$ cat config.mk
export PLATFORM = ihp-sg13g2
export DESIGN_NAME = alarm_sequencer
export DESIGN_NICKNAME = d
export VERILOG_FILES = /design/src/rtl/clock_pkg.sv /design/src/rtl/alarm_sequencer_tone_gen.sv /design/src/rtl/alarm_sequencer.sv
export SDC_FILE = /design/constraint.sdc
export NUM_CORES = 1
export LEC_CHECK = 0
export BUFFER_PORTS_ARGS = -buffer_cell sg13g2_buf_1
export CORE_MARGIN = 20
export CORE_UTILIZATION = 52
export CTS_CLUSTER_DIAMETER = 80
export DETAILED_ROUTE_END_ITERATION = 10
export GPL_ROUTABILITY_DRIVEN = 0
export PLACE_DENSITY = 0.73
export SETUP_SLACK_MARGIN = 0.3
export SLEW_MARGIN = 5
export SYNTH_ARGS = -nofsm -noshare
export SYNTH_HDL_FRONTEND = slang
export SYNTH_SLANG_ARGS = --single-unit
export TNS_END_PERCENT = 5
$ cat constraint.sdc
create_clock -name clk -period 3.3 [get_ports clk]
set_clock_uncertainty 0.2 [all_clocks]
set_input_delay 0.66 -clock clk [delete_from_list [all_inputs] [get_ports clk]]
set_output_delay 0.66 -clock clk [all_outputs]
set_load 0.01 [all_outputs]
$ cat src/rtl/clock_pkg.sv
// Shared types and constants for the digital clock datapath.
// Holds the alarm state enum, time field widths and tone timing defaults.
package clock_pkg;

   typedef enum logic [1:0] {
      ST_IDLE,
      ST_RINGING,
      ST_SNOOZE,
      ST_DONE
   } alarm_state_t;

   localparam int HOUR_W = 5;
   localparam int MIN_W  = 6;
   localparam int CLK_HZ = 100000000;

   // 440 Hz tone: half period in clk cycles
   localparam int TONE_HALF_DEF = CLK_HZ / 880;
   // 0.5 s beep on / off phase
   localparam int BEEP_HALF_DEF = CLK_HZ / 2;

endpackage

$ cat src/rtl/alarm_sequencer_tone_gen.sv
// tone_gen: square-wave tone gated by a slower beep on/off envelope.
// Ports: clk, reset (sync, high), enable (count), restart (both phases
// back to 1, counters 0), gated (tone & beep_on).
module tone_gen
   import clock_pkg::*;
#(
   parameter int TONE_HALF = TONE_HALF_DEF,
   parameter int BEEP_HALF = BEEP_HALF_DEF
) (
   input  logic clk,
   input  logic reset,
   input  logic enable,
   input  logic restart,
   output logic gated
);

   localparam int TW = $clog2(TONE_HALF + 1);
   localparam int BW = $clog2(BEEP_HALF + 1);
   localparam logic [TW-1:0] T_LAST = TW'(TONE_HALF - 1);
   localparam logic [BW-1:0] B_LAST = BW'(BEEP_HALF - 1);

   logic [TW-1:0] r_tone_cnt;
   logic [BW-1:0] r_beep_cnt;
   logic          r_tone;
   logic          r_beep_on;

   always_ff @(posedge clk) begin
      if (reset) begin
         r_tone_cnt <= '0;
         r_beep_cnt <= '0;
         r_tone     <= 1'b0;
         r_beep_on  <= 1'b0;
      end else if (restart) begin
         r_tone_cnt <= '0;
         r_beep_cnt <= '0;
         r_tone     <= 1'b1;
         r_beep_on  <= 1'b1;
      end else if (enable) begin
         if (r_tone_cnt == T_LAST) begin
            r_tone_cnt <= '0;
            r_tone     <= ~r_tone;
         end else begin
            r_tone_cnt <= r_tone_cnt + TW'(1);
         end
         if (r_beep_cnt == B_LAST) begin
            r_beep_cnt <= '0;
            r_beep_on  <= ~r_beep_on;
         end else begin
            r_beep_cnt <= r_beep_cnt + BW'(1);
         end
      end
   end

   assign gated = r_tone & r_beep_on;

endmodule

$ cat src/rtl/alarm_sequencer.sv
// alarm_sequencer: detects the alarm time, runs ring/snooze/timeout and
// drives the speaker. Inputs: clk, reset, tick_1hz, time, alarm time,
// enable/edit levels, snooze/stop buttons. Outputs: speaker, ringing,
// snoozed, snooze_cnt.
module alarm_sequencer
   import clock_pkg::*;
#(
   parameter int TONE_HALF      = TONE_HALF_DEF,
   parameter int BEEP_HALF      = BEEP_HALF_DEF,
   parameter int SNOOZE_S       = 540,
   parameter int RING_TIMEOUT_S = 60,
   parameter int MAX_SNOOZE     = 3
) (
   input  logic              clk,
   input  logic              reset,
   input  logic              tick_1hz,
   input  logic [HOUR_W-1:0] hours,
   input  logic [MIN_W-1:0]  minutes,
   input  logic [HOUR_W-1:0] alarm_hours,
   input  logic [MIN_W-1:0]  alarm_minutes,
   input  logic              alarm_enable,
   input  logic              edit_active,
   input  logic              snooze_btn,
   input  logic              stop_btn,
   output logic              speaker,
   output logic              ringing,
   output logic              snoozed,
   output logic [1:0]        snooze_cnt
);

   localparam int RT_W = $clog2(RING_TIMEOUT_S + 1);
   localparam int ST_W = $clog2(SNOOZE_S + 1);
   localparam logic [RT_W-1:0] RT_MAX  = RT_W'(RING_TIMEOUT_S);
   localparam logic [RT_W-1:0] RT_LAST = RT_W'(RING_TIMEOUT_S - 1);
   localparam logic [ST_W-1:0] ST_LOAD = ST_W'(SNOOZE_S);
   localparam logic [1:0]      MAX_CNT = 2'(MAX_SNOOZE);

   alarm_state_t    r_state, w_next;
   logic            w_match, w_trig, r_match_q;
   logic            r_snz_q, r_stop_q, r_snz_edge, r_stop_edge;
   logic [RT_W-1:0] r_ring_tmr;
   logic [ST_W-1:0] r_snz_tmr;
   logic [1:0]      r_snz_cnt;
   logic            r_speaker;
   logic            w_enter, w_take, w_cnt_clr;
   logic            w_ring, w_gated;

   assign w_match = alarm_enable & ~edit_active
                  & (hours == alarm_hours)
                  & (minutes == alarm_minutes);
   assign w_trig  = w_match & ~r_match_q;
   assign w_ring  = (r_state == ST_RINGING);

   always_ff @(posedge clk) begin
      if (reset) r_state <= ST_IDLE;
      else       r_state <= w_next;
   end

   always_comb begin
      w_next    = r_state;
      w_enter   = 1'b0;
      w_take    = 1'b0;
      w_cnt_clr = 1'b0;
      if (!alarm_enable) begin
         w_next    = ST_IDLE;
         w_cnt_clr = 1'b1;
      end else begin
         unique case (r_state)
            ST_IDLE: begin
               if (w_trig) begin
                  w_next    = ST_RINGING;
                  w_enter   = 1'b1;
                  w_cnt_clr = 1'b1;
               end
            end
            ST_RINGING: begin
               // stop beats snooze; a refused snooze falls to the timer
               if (r_stop_edge) begin
                  w_next = ST_DONE;
               end else if (r_snz_edge && r_snz_cnt < MAX_CNT) begin
                  w_next = ST_SNOOZE;
                  w_take = 1'b1;
               end else if (tick_1hz && r_ring_tmr == RT_LAST) begin
                  w_next = ST_DONE;
               end
            end
            ST_SNOOZE: begin
               if (r_stop_edge) begin
                  w_next = ST_DONE;
               end else if (tick_1hz && r_snz_tmr <= ST_W'(1)) begin
                  w_next  = ST_RINGING;
                  w_enter = 1'b1;
               end
            end
            ST_DONE: begin
               if (!w_match) w_next = ST_IDLE;
            end
            default: w_next = ST_IDLE;
         endcase
      end
   end

   always_ff @(posedge clk) begin
      if (reset) begin
         r_match_q   <= 1'b0;
         r_snz_q     <= 1'b0;
         r_stop_q    <= 1'b0;
         r_snz_edge  <= 1'b0;
         r_stop_edge <= 1'b0;
         r_ring_tmr  <= '0;
         r_snz_tmr   <= '0;
         r_snz_cnt   <= '0;
         r_speaker   <= 1'b0;
      end else begin
         r_match_q   <= w_match;
         r_snz_q     <= snooze_btn;
         r_stop_q    <= stop_btn;
         r_snz_edge  <= snooze_btn & ~r_snz_q;
         r_stop_edge <= stop_btn & ~r_stop_q;
         if (w_enter)
            r_ring_tmr <= '0;
         else if (w_ring && tick_1hz && r_ring_tmr != RT_MAX)
            r_ring_tmr <= r_ring_tmr + RT_W'(1);
         if (w_take)
            r_snz_tmr <= ST_LOAD;
         else if (r_state == ST_SNOOZE && tick_1hz && r_snz_tmr != '0)
            r_snz_tmr <= r_snz_tmr - ST_W'(1);
         if (w_cnt_clr)   r_snz_cnt <= '0;
         else if (w_take) r_snz_cnt <= r_snz_cnt + 2'd1;
         r_speaker <= w_ring & w_gated;
      end
   end

   tone_gen #(
      .TONE_HALF (TONE_HALF),
      .BEEP_HALF (BEEP_HALF)
   ) u_tone (
      .clk     (clk),
      .reset   (reset),
      .enable  (w_ring),
      .restart (w_enter),
      .gated   (w_gated)
   );

   assign speaker    = r_speaker;
   assign ringing    = w_ring;
   assign snoozed    = (r_state == ST_SNOOZE);
   assign snooze_cnt = r_snz_cnt;

endmodule

==> flow_summary.json, run 1 <==
{
  "status": "finished, violations left",
  "failed_checks": "fanout limit",
  "finalSetupTns_ns": 0,
  "postCtsSetupRepairBufs": 0,
  "wire_per_inst_microns": 19.4,
  "grt_pass1_wl_microns": 16800,
  "cp_common_cell": "buf_1",
  "cp_slowest_stage_delay_ns": 0.20,
  "fmaxAchievable_mhz": 482,
  "combPwrFrac": 0.024,
  "die_x_microns": 154,
  "p_leak_nw": 316,
  "r2r-end": "u_tone.r_beep_cnt[16]",
  "synth_area_leader_cell": "dfrbpq_1",
  "n_tap_cell": 0,
  "setup_violations": 0,
  "hpwl_microns": 7750,
  "drv_fanout": 1,
  "clockBufferDepth": 2,
  "drt_iter0_drc": 105,
  "ir_drop_v": 0.00416,
  "numCtsBuffers": 17,
  "drc_errors": 0,
  "switchingPower_mw": 0.258,
  "die_area_sq_um": 23700,
  "cts_tree": "built",
  "drt-metal2-wl_microns": 5940,
  "crit_family": "buffers and inverters",
  "grt_overflow": 0,
  "synth.avg_cell_area_sq_um": 17.2,
  "hp-class": "register to register",
  "timing.rr.start": "r_snz_tmr[6]",
  "fin_crit_sh": 0.629,
  "hold_viol_final": 0,
  "placementRows": 29,
  "grt_pass1_vias": 2858,
  "relSlewSlack": 0.805,
  "arrival_ns": 1.21,
  "routed_wl_microns": 10100,
  "cp_slowest_cell": "buf_1",
  "netlist_area_sq_um": 6740,
  "diodes": 0,
  "path_buf_inv": 3,
  "grt_usage": 0.0616,
  "ys_warn_count": 1,
  "antenna_found_initial": 0,
  "internal_power_mw": 1.55,
  "ys_seq_elements": 71,
  "required_ns": 2.44,
  "criticalPathCategory": "register to output port",
  "switching_share": 0.142,
  "hold_end": "r_snz_edge",
  "clk_pin_slew_worst_paths_ns": 0.03,
  "wl_metal3_microns": 4030,
  "grt_max_degree": 17,
  "critPathCaptureType": "output port",
  "cap_violations": 0,
  "r2r_cells": 7,
  "die_height_microns": 154,
  "ys_types": 31,
  "numPortBuffers": 33,
  "synth_top_area_share": 0.516,
  "vias": 2816,
  "wl_metal4_microns": 123,
  "cts_resized": 0,
  "start_kind": "register",
  "top_layer": "Metal5",
  "multi_input_area_sq_um": 3050,
  "ant_nets": 0,
  "synthCells": 392,
  "ys_top_cells_by_area": "dfrbpq_1 52%, xor2_1 9.9%, nor2_1 6.1%",
  "io_pins": 34,
  "tightestPinTransition_ns": 0.488,
  "period_minus_slack_ns": 2.07,
  "dr.pass1.iters": 4,
  "htreeDepth": 4,
  "seq_area_sq_um": 3480,
  "layout.nets": 543,
  "cts.sinks": 71,
  "seqPwrFrac": 0.644,
  "rrSetupSlack_ns": 1.51,
  "layoutNonFillerInstCount": 521,
  "start_util": 0.543,
  "min_from": "r_snz_q",
  "insertion_delay_ns": 0.33,
  "power.share.clock": 0.332,
  "whs_path_depth": 1,
  "place_inst": 495,
  "post_drt_via_cell_ratio": 5.40,
  "cp-startpoint": "r_state[1]",
  "root_buffer": "buf_4",
  "fill_cells": 630,
  "report.final.slew_viol_count": 0,
  "cts-hold-fix-buffers": 0,
  "power_density_nw_per_um2": 230,
  "rsz0062_at_grt": "false",
  "ys_seq_area_frac": 0.516,
  "power_mw": 1.81,
  "core_sq_um": 12400,
  "drive_above_1_share": 0.0441,
  "crit_chain": "nand2b_2 -> inv_1 -> buf_1 -> buf_1",
  "syn_to_final_growth_pct": 16.7,
  "crit_fanout": 7
}
[registers in the layout, summed over array words and instances (netlist names)]
name               count
u_tone.r_beep_cnt     26
r_stop_edge            1
r_snz_edge             1
u_tone.r_tone          1
r_stop_q               1
u_tone.r_tone_cnt     17
r_state                2
u_tone.r_beep_on       1
r_snz_q                1
speaker                1
r_ring_tmr             6
r_snz_tmr             10
snooze_cnt             2
r_match_q              1
[how the worst max path moves through the flow]
| stage | endpoint | slack (ns) | cells after the start |
|---|---|---|---|
| final | ringing | 1.23 | 4 |
| after detailed placement | u_tone.r_beep_cnt[24] | 0.91 | 8 |
| after global placement | u_tone.r_beep_cnt[16] | 1.03 | 8 |
| after CTS | ringing | 1.19 | 4 |
| after global routing | ringing | 1.11 | 4 |
| after floorplan | u_tone.r_beep_cnt[6] | 1.48 | 6 |
[metrics by stage]
| stage | hold slack, ns | instance area, sq um | worst slack (ns) | util |
|---|---|---|---|---|
| 2_1_floorplan | 0.0144 | 7250 | 1.48 | - |
| 3_3_place_gp | 0.0158 | 7430 | 1.03 | 0.598 |
| 3_5_place_dp | 0.0185 | 7430 | 0.909 | 0.598 |
| 4_1_cts | 0.0307 | 7870 | 1.19 | 0.634 |
| 5_1_grt | 0.0448 | 7870 | 1.11 | 0.634 |
| 6_report | 0.0296 | 7870 | 1.23 | 0.634 |
[synthesized netlist by cell type]
master,instances
or2_1,4
xor2_1,46
and3_1,6
buf_8,3
mux2_1,1
xnor2_1,13
nand2b_2,1
nand2b_1,8
nor2_1,57
o21ai_1,9
nor3_1,10
nand4_1,19
nand2_2,1
nor4_1,8
tiehi,1
dfrbpq_1,71
buf_1,3
a21o_1,2
nor4_2,2
nor3_2,2
or4_1,1
inv_1,11
nand3b_1,5
or3_1,5
buf_2,6
nand2_1,29
nand3_1,24
nor2b_1,8
and4_1,3
and2_1,8
a21oi_1,25
[power by group through the flow]
stage	Clock (mW)	Sequential [mW]	Combinational (mW)
after floorplan	0	1.18	0.0286
final	0.602	1.17	0.0427
after detailed placement	0	1.18	0.0412
after global placement	0	1.18	0.0401
after global routing	0.652	1.17	0.0487
after CTS	0.616	1.17	0.0414
[layout by cell type (no fill, tap or decap), drive strengths merged, types with 2 or more instances in the layout]
cell and count:
a21oi 25, tiehi 71, nor3 12, dfrbpq 71
buf 62, nor4 10, and3 6, or2 4
and2 8, xor2 46, nand3 24, nand3b 5
inv 20, nand4 19, or3 5, nand2 30
o21ai 9, and4 3, nor2b 8, a21o 2
nor2 57, xnor2 13, nand2b 9
[per-layer routing]
metal | vias up | GRT usage
Metal2 | 1209 | 0.161
Metal5 | - | 0
Metal3 | 38 | 0.0937
Metal1 | 1567 | -
Metal4 | 2 | 0
[cells by family (layout without fill, tap and decap cells)]
family / after synthesis / after routing / share of synthesized area
AO/OA/AOI/OAI: 36 / 36 / 0.0495
other: 1 / 71 / 0.00108
XOR/XNOR: 59 / 59 / 0.127
multiplexers: 1 / 1 / 0.00269
buffers and inverters: 23 / 82 / 0.0307
AND/OR/NAND/NOR: 201 / 201 / 0.273
flip-flops: 71 / 71 / 0.516
[final cells by class]
| class | count | area share |
|---|---|---|
| Inverter | 11 | 0.00761 |
| Clock buffer | 17 | 0.0498 |
| Sequential cell | 71 | 0.442 |
| Multi-Input combinational cell | 297 | 0.388 |
| Clock inverter | 9 | 0.00622 |
| Timing Repair Buffer | 45 | 0.0415 |
| Tie cell | 71 | 0.0655 |
Note: power is estimated with default switching activity, not from simulation.
==> inputs of run 2 (changes only) <==
- PLACE_DENSITY: 0.73 -> 0.76
- clock period: 3.3 -> 1.9 ns (I/O delays scaled with it)
==> run 2 against run 1 <==
Effect of this change:
- the flow still finishes with violations (fanout limit)
- critical path type is now register to register
- register-to-register slack worse by 1.1 ns
- via count is 2.9% higher
- utilization is 2.0 points higher
- sequential cell count stayed put
- power is 75% higher
- global-route usage is 0.28 points higher
- clock power is 76% higher
- combinational power is 99% higher
- sequential share of layout area is 1.4 points lower
==> flow_summary.json, run 2 (synthesis gave the netlist of run 1 again) <==
{
  "final_common_cell": "tiehi",
  "cts.sinks": 71,
  "hpwl_microns": 8050,
  "finalSetupTns_ns": 0,
  "whs_path_depth": 1,
  "utilization": 0.654,
  "routed_wl_microns": 10500,
  "ir_drop_v": 0.00442,
  "failed_checks": "fanout limit",
  "core_sq_um": 12400,
  "clockBufferDepth": 2,
  "crit_fanout": 7,
  "final_cell_mix": "71 x tiehi, 70 x dfrbpq_1, 57 x nor2_1",
  "dr.pass1.iters": 4,
  "p_leak_nw": 305,
  "ant_nets": 0,
  "cap_violations": 0,
  "timing.rr.start": "u_tone.r_beep_cnt[1]",
  "clk_pin_slew_worst_paths_ns": 0.03,
  "fin_crit_sh": 0.802,
  "tightestPinTransition_ns": 0.231,
  "die_x_microns": 154,
  "largest-register": "u_tone.r_beep_cnt",
  "drc_errors": 0,
  "power_mw": 3.18,
  "relSlewSlack": 0.908,
  "status": "finished, violations left",
  "start_kind": "register",
  "die_height_microns": 154,
  "n_tap_cell": 0,
  "layout.nets": 563,
  "drive_above_1_share": 0.0721,
  "htreeDepth": 4,
  "r2r_cells": 8,
  "power_density_nw_per_um2": 391,
  "hold_viol_final": 0,
  "start_util": 0.543,
  "critPathCaptureType": "register",
  "vias": 2898,
  "numPortBuffers": 33,
  "grt_overflow": 0,
  "numCtsBuffers": 17,
  "report.final.slew_viol_count": 0,
  "insertion_delay_ns": 0.34,
  "top_regs": "u_tone.r_beep_cnt: 26 flops, u_tone.r_tone_cnt: 17 flops, r_snz_tmr: 10 flops",
  "rrSetupSlack_ns": 0.38,
  "drt_iter0_drc": 234,
  "largest_register_ffs": 26,
  "placementRows": 29,
  "drv_fanout": 1,
  "grt_pass1_wl_microns": 17300,
  "grt_pass1_vias": 2963,
  "die_area_sq_um": 23700,
  "hp-class": "register to register",
  "cts_tree": "built",
  "diodes": 0,
  "period_minus_slack_ns": 1.52,
  "grt_usage": 0.0643,
  "arrival_ns": 1.54,
  "wire_per_inst_microns": 19.4,
  "rsz0062_at_grt": "true",
  "post_drt_via_cell_ratio": 5.36,
  "min_from": "r_snz_q",
  "required_ns": 1.92,
  "setup_violations": 0,
  "root_buffer": "buf_4",
  "grt_max_degree": 17,
  "hold_end": "r_snz_edge",
  "fmaxAchievable_mhz": 656,
  "r2r-end": "u_tone.r_beep_cnt[15]",
  "syn_to_final_growth_pct": 20.5,
  "criticalPathCategory": "register to register",
  "io_pins": 34,
  "antenna_found_initial": 0
}
## run 2: cell count changes in the layout (fill, tap and decap cells not counted)
cell,change
nor3_2,+2
buf_8,+2
dlygate4sd3_1,+2
nor2b_2,+1
nor2b_1,-1
buf_4,+3
nor3_1,-2
buf_2,+6
dfrbpq_2,+1
buf_1,+7
dfrbpq_1,-1
a21oi_2,+1
a21oi_1,-1
## run 2: worst max-delay path by stage
| stage | start | to | slack (ns) | cells after the start |
|---|---|---|---|---|
| finish | u_tone.r_beep_cnt[1] | u_tone.r_beep_cnt[15] | 0.38 | 8 |
| global route | u_tone.r_beep_cnt[2] | u_tone.r_beep_cnt[11] | 0.28 | 8 |
| CTS | r_state[1] | snoozed | 0.27 | 3 |
| detailed placement | alarm_minutes[5] | r_ring_tmr[5] | 0.19 | 8 |
| global placement | alarm_minutes[5] | r_ring_tmr[3] | 0.21 | 8 |
| floorplan | alarm_minutes[5] | u_tone.r_beep_cnt[6] | 0.36 | 6 |
## run 2: stage by stage
step / hold WS [ns] / cells / instance area (sq um) / worst slack (ns)
floorplan: 0.0144 / 462 / 7250 / 0.365
global placement: 0.0173 / 506 / 7550 / 0.206
detailed placement: 0.0163 / 506 / 7550 / 0.189
CTS: 0.0267 / 535 / 8030 / 0.272
global route: 0.0397 / 541 / 8130 / 0.278
finish: 0.0267 / 541 / 8130 / 0.377
## run 2: layout make-up
class                   instances  area [sq um]
fillers                       628          4290
flip-flops and latches         71          3480
multi-input cells             297          3080
repair buffers                 65           555
tie cells                      71           515
clock buffers                  17           392
inverters                      11          59.9
clock inverters                 9          49.0
## run 2: where the power goes
| group | internal [mW] | total, mW | switching [mW] |
|---|---|---|---|
| Combinational | 0.0348 | 0.0848 | 0.0500 |
| Sequential | 2.02 | 2.03 | 0.00176 |
| Clock | 0.649 | 1.06 | 0.415 |
| Total | 2.71 | 3.18 | 0.467 |
## run 2: worst max-delay path: stages, from the launching register on
cell and delay [ns]:
dfrbpq_1 0.22, nand4_1 0.11, buf_4 0.11, nor4_2 0.22, buf_2 0.14, buf_2 0.11
nand3_1 0.10, or2_1 0.12, a21oi_1 0.07
## run 2: timing repair
item	in CTS	in global routing
resized for setup	0	10
setup buffers	1	6
hold buffers	2	0
endpoints found under the hold margin	2	0
pin swaps	1	4
setup endpoints to repair	7	37
## run 2: layer usage
metal	part of all wire	global-route usage	up-vias	routed length [microns]
Metal5	0	0	-	0
Metal4	0.025	0.000387	0	265
Metal3	0.36	0.0867	54	3810
Metal2	0.61	0.182	1236	6430
Metal1	-	-	1608	-
==> inputs of run 3 (changes only) <==
- ABC_AREA: default -> 1
- PLACE_DENSITY: 0.76 -> 0.73
- clock period: 1.9 -> 1.5 ns (I/O delays scaled with it)
==> run 3 against run 2 <==
Effect of this change:
- the run ends with fanout limit, setup timing unresolved
- sequential share of layout area shrank 4.6 points
- setup slack lost 0.56 ns
- sequential power grew 27%
- final area grew 12%
- largest power group unchanged
- synthesized cell count grew 18%
- critical path depth grew 2
- hold slack gained 0.011 ns
- combinational power grew 50%
- maximum frequency shrank 9.6%
- clock power grew 28%
- non-clock buffer count grew 72
- count of clock-buffer cells in the layout is the same
==> flow_summary.json, run 3 <==
{
  "status": "finished, violations left",
  "failed_checks": "fanout limit, setup timing",
  "die_x_microns": 154,
  "grt_usage": 0.0704,
  "synth_xor_area_frac": 0.0238,
  "syn_to_final_growth_pct": 35.8,
  "top_regs": "u_tone.r_beep_cnt: 26 flops, u_tone.r_tone_cnt: 17 flops, r_snz_tmr: 10 flops",
  "min_from": "r_snz_q",
  "drt-metal2-wl_microns": 7400,
  "grt_pass1_wl_microns": 19200,
  "post_drt_via_cell_ratio": 5.04,
  "setup_violations": 13,
  "arrival_ns": 1.70,
  "relSlewSlack": 0.912,
  "numPortBuffers": 33,
  "ir_drop_v": 0.00608,
  "wl_metal3_microns": 4210,
  "fin_crit_sh": 1.12,
  "synthCells": 462,
  "cap_violations": 0,
  "netlist_area_sq_um": 6720,
  "final_common_cell": "buf_1",
  "period_minus_slack_ns": 1.68,
  "placementRows": 29,
  "drc_errors": 0,
  "synth_comb_area_leader": "simple AND/OR/NAND/NOR gates",
  "synth_compound_area_frac": 0.0508,
  "vias": 3478,
  "p_leak_nw": 255,
  "dr.pass1.iters": 4,
  "finalSetupTns_ns": -1.10,
  "start_kind": "register",
  "synthTopCellsByCount": "75 x nor2_1, 71 x dfrbpq_1, 70 x inv_1, 55 x nor3_1, 52 x nand2_1",
  "root_buffer": "buf_4",
  "power_density_nw_per_um2": 444,
  "synth-simple-area-share": 0.343,
  "insertion_delay_ns": 0.33,
  "drt_iter0_drc": 175,
  "synth.avg_cell_area_sq_um": 14.5,
  "critPathCaptureType": "register",
  "ant_nets": 0,
  "ys_seq_elements": 71,
  "core_sq_um": 12400,
  "ys_top_cells_by_area": "dfrbpq_1 52%, nor2_1 8.1%, nor3_1 7.4%",
  "r2r_cells": 10,
  "yosysMostFrequentCell": "nor2_1",
  "required_ns": 1.52,
  "crit_fanout": 5,
  "hp-class": "register to register",
  "utilization": 0.735,
  "ys_seq_area_frac": 0.518,
  "io_pins": 34,
  "criticalPathCategory": "register to register",
  "n_tap_cell": 0,
  "cp-startpoint": "u_tone.r_tone_cnt[1]",
  "hpwl_microns": 8890,
  "antenna_found_initial": 0,
  "wire_per_inst_microns": 17.5,
  "r2r-end": "u_tone.r_tone_cnt[16]",
  "largest-register": "u_tone.r_beep_cnt",
  "drive_above_1_share": 0.186,
  "critPathCapture": "u_tone.r_tone_cnt[16]",
  "rrSetupSlack_ns": -0.18,
  "htreeDepth": 4,
  "diodes": 0,
  "timing.rr.start": "u_tone.r_tone_cnt[1]",
  "numCtsBuffers": 17,
  "grt_pass1_vias": 3323,
  "clk_pin_slew_worst_paths_ns": 0.03,
  "die_area_sq_um": 23600,
  "largest_register_ffs": 26,
  "rsz0062_at_grt": "true",
  "grt_overflow": 0,
  "cts.sinks": 71,
  "fin_ws_ns": -0.185,
  "routed_wl_microns": 12100,
  "synth_top_area_share": 0.518,
  "report.final.slew_viol_count": 0,
  "wl_metal4_microns": 455,
  "die_height_microns": 154,
  "clockBufferDepth": 2,
  "cts_tree": "built",
  "grt_max_degree": 17,
  "fin_hold_ws_ns": 0.0379,
  "synthFlopType": "dfrbpq_1",
  "final_cell_mix": "108 x buf_1, 71 x tiehi, 70 x inv_1",
  "fmaxAchievable_mhz": 594,
  "synth_area_leader_cell": "dfrbpq_1",
  "ys_types": 31,
  "top_layer": "Metal4",
  "muxShareOfSynthArea": 0,
  "start_util": 0.541,
  "layout.nets": 712,
  "fill_cells": 566,
  "drv_fanout": 1,
  "power_mw": 4.05,
  "hold_viol_final": 0,
  "ys_warn_count": 1,
  "tightestPinTransition_ns": 0.220
}
## run 3: changes by cell type after synthesis, moves of 4 or more
cell and change:
inv_1 +59, nor3_1 +45, xor2_1 -43, nand2_1 +23, nor2_1 +18, nand4_1 -12
nor2b_1 +9, nand3_1 -8, and3_1 -5, or3_1 -5, xnor2_1 -5, buf_2 -4
or2_1 -4
## run 3: worst max-delay path, cell delays in order (launching register included)
cell      delay, ns
dfrbpq_1       0.19
nand2_2        0.07
nor3_2         0.10
nand4_1        0.13
buf_2          0.11
nor3_2         0.10
nand4_1        0.18
nor3_2         0.20
nand3_1        0.16
nand2b_2       0.05
nor2b_2        0.09
## run 3: worst min-delay path by stage
stage / cells past startpoint / to / slack, ns
2_1_floorplan: 1 / r_snz_edge / 0.02
3_3_place_gp: 1 / r_snz_edge / 0.03
3_5_place_dp: 1 / r_snz_edge / 0.03
4_1_cts: 1 / r_snz_edge / 0.04
5_1_grt: 1 / r_snz_edge / 0.05
6_report: 1 / r_snz_edge / 0.04
## run 3: through the flow
step                std cells  area [sq um]  setup WS, ns
global placement          643          8150        -0.116
detailed placement        643          8150        -0.196
global route              690          9120        -0.298
finish                    690          9120        -0.185
CTS                       683          8860        -0.142
floorplan                 532          7310        -0.108
## run 3: metal layers
metal   track usage  up-vias
Metal1            -     1933
Metal2        0.200     1462
Metal3       0.0950       83
Metal4            0        0
Metal5            0        -
## run 3: kinds of logic after synthesis
| kind of cell | count (synthesis) |
|---|---|
| xor+xnor | 11 |
| other cells | 1 |
| flops | 71 |
| simple gates | 266 |
| compound gates | 37 |
| buf+inv | 76 |
## run 3: final cells by class
class,instances,area [sq um],area share
Sequential cell,71,3490,0.382
Multi-Input combinational cell,314,3090,0.339
Timing Repair Buffer,137,1180,0.129
Tie cell,71,515,0.0565
Inverter,71,412,0.0451
Clock buffer,17,392,0.0430
Clock inverter,9,49.0,0.00537
## run 3: power breakdown
group / internal, mW / switching (mW)
Clock: 0.821 / 0.537
Sequential: 2.57 / 0.00154
Combinational: 0.0526 / 0.0741
## run 3: what timing repair did
action / 4_1_cts / 5_1_grt
setup buffers: 11 / 7
hold endpoints to repair: 6 / 0
hold buffers: 3 / 0
resized for setup: 33 / 52
pin swaps: 17 / 30
setup endpoints to repair: 67 / 68
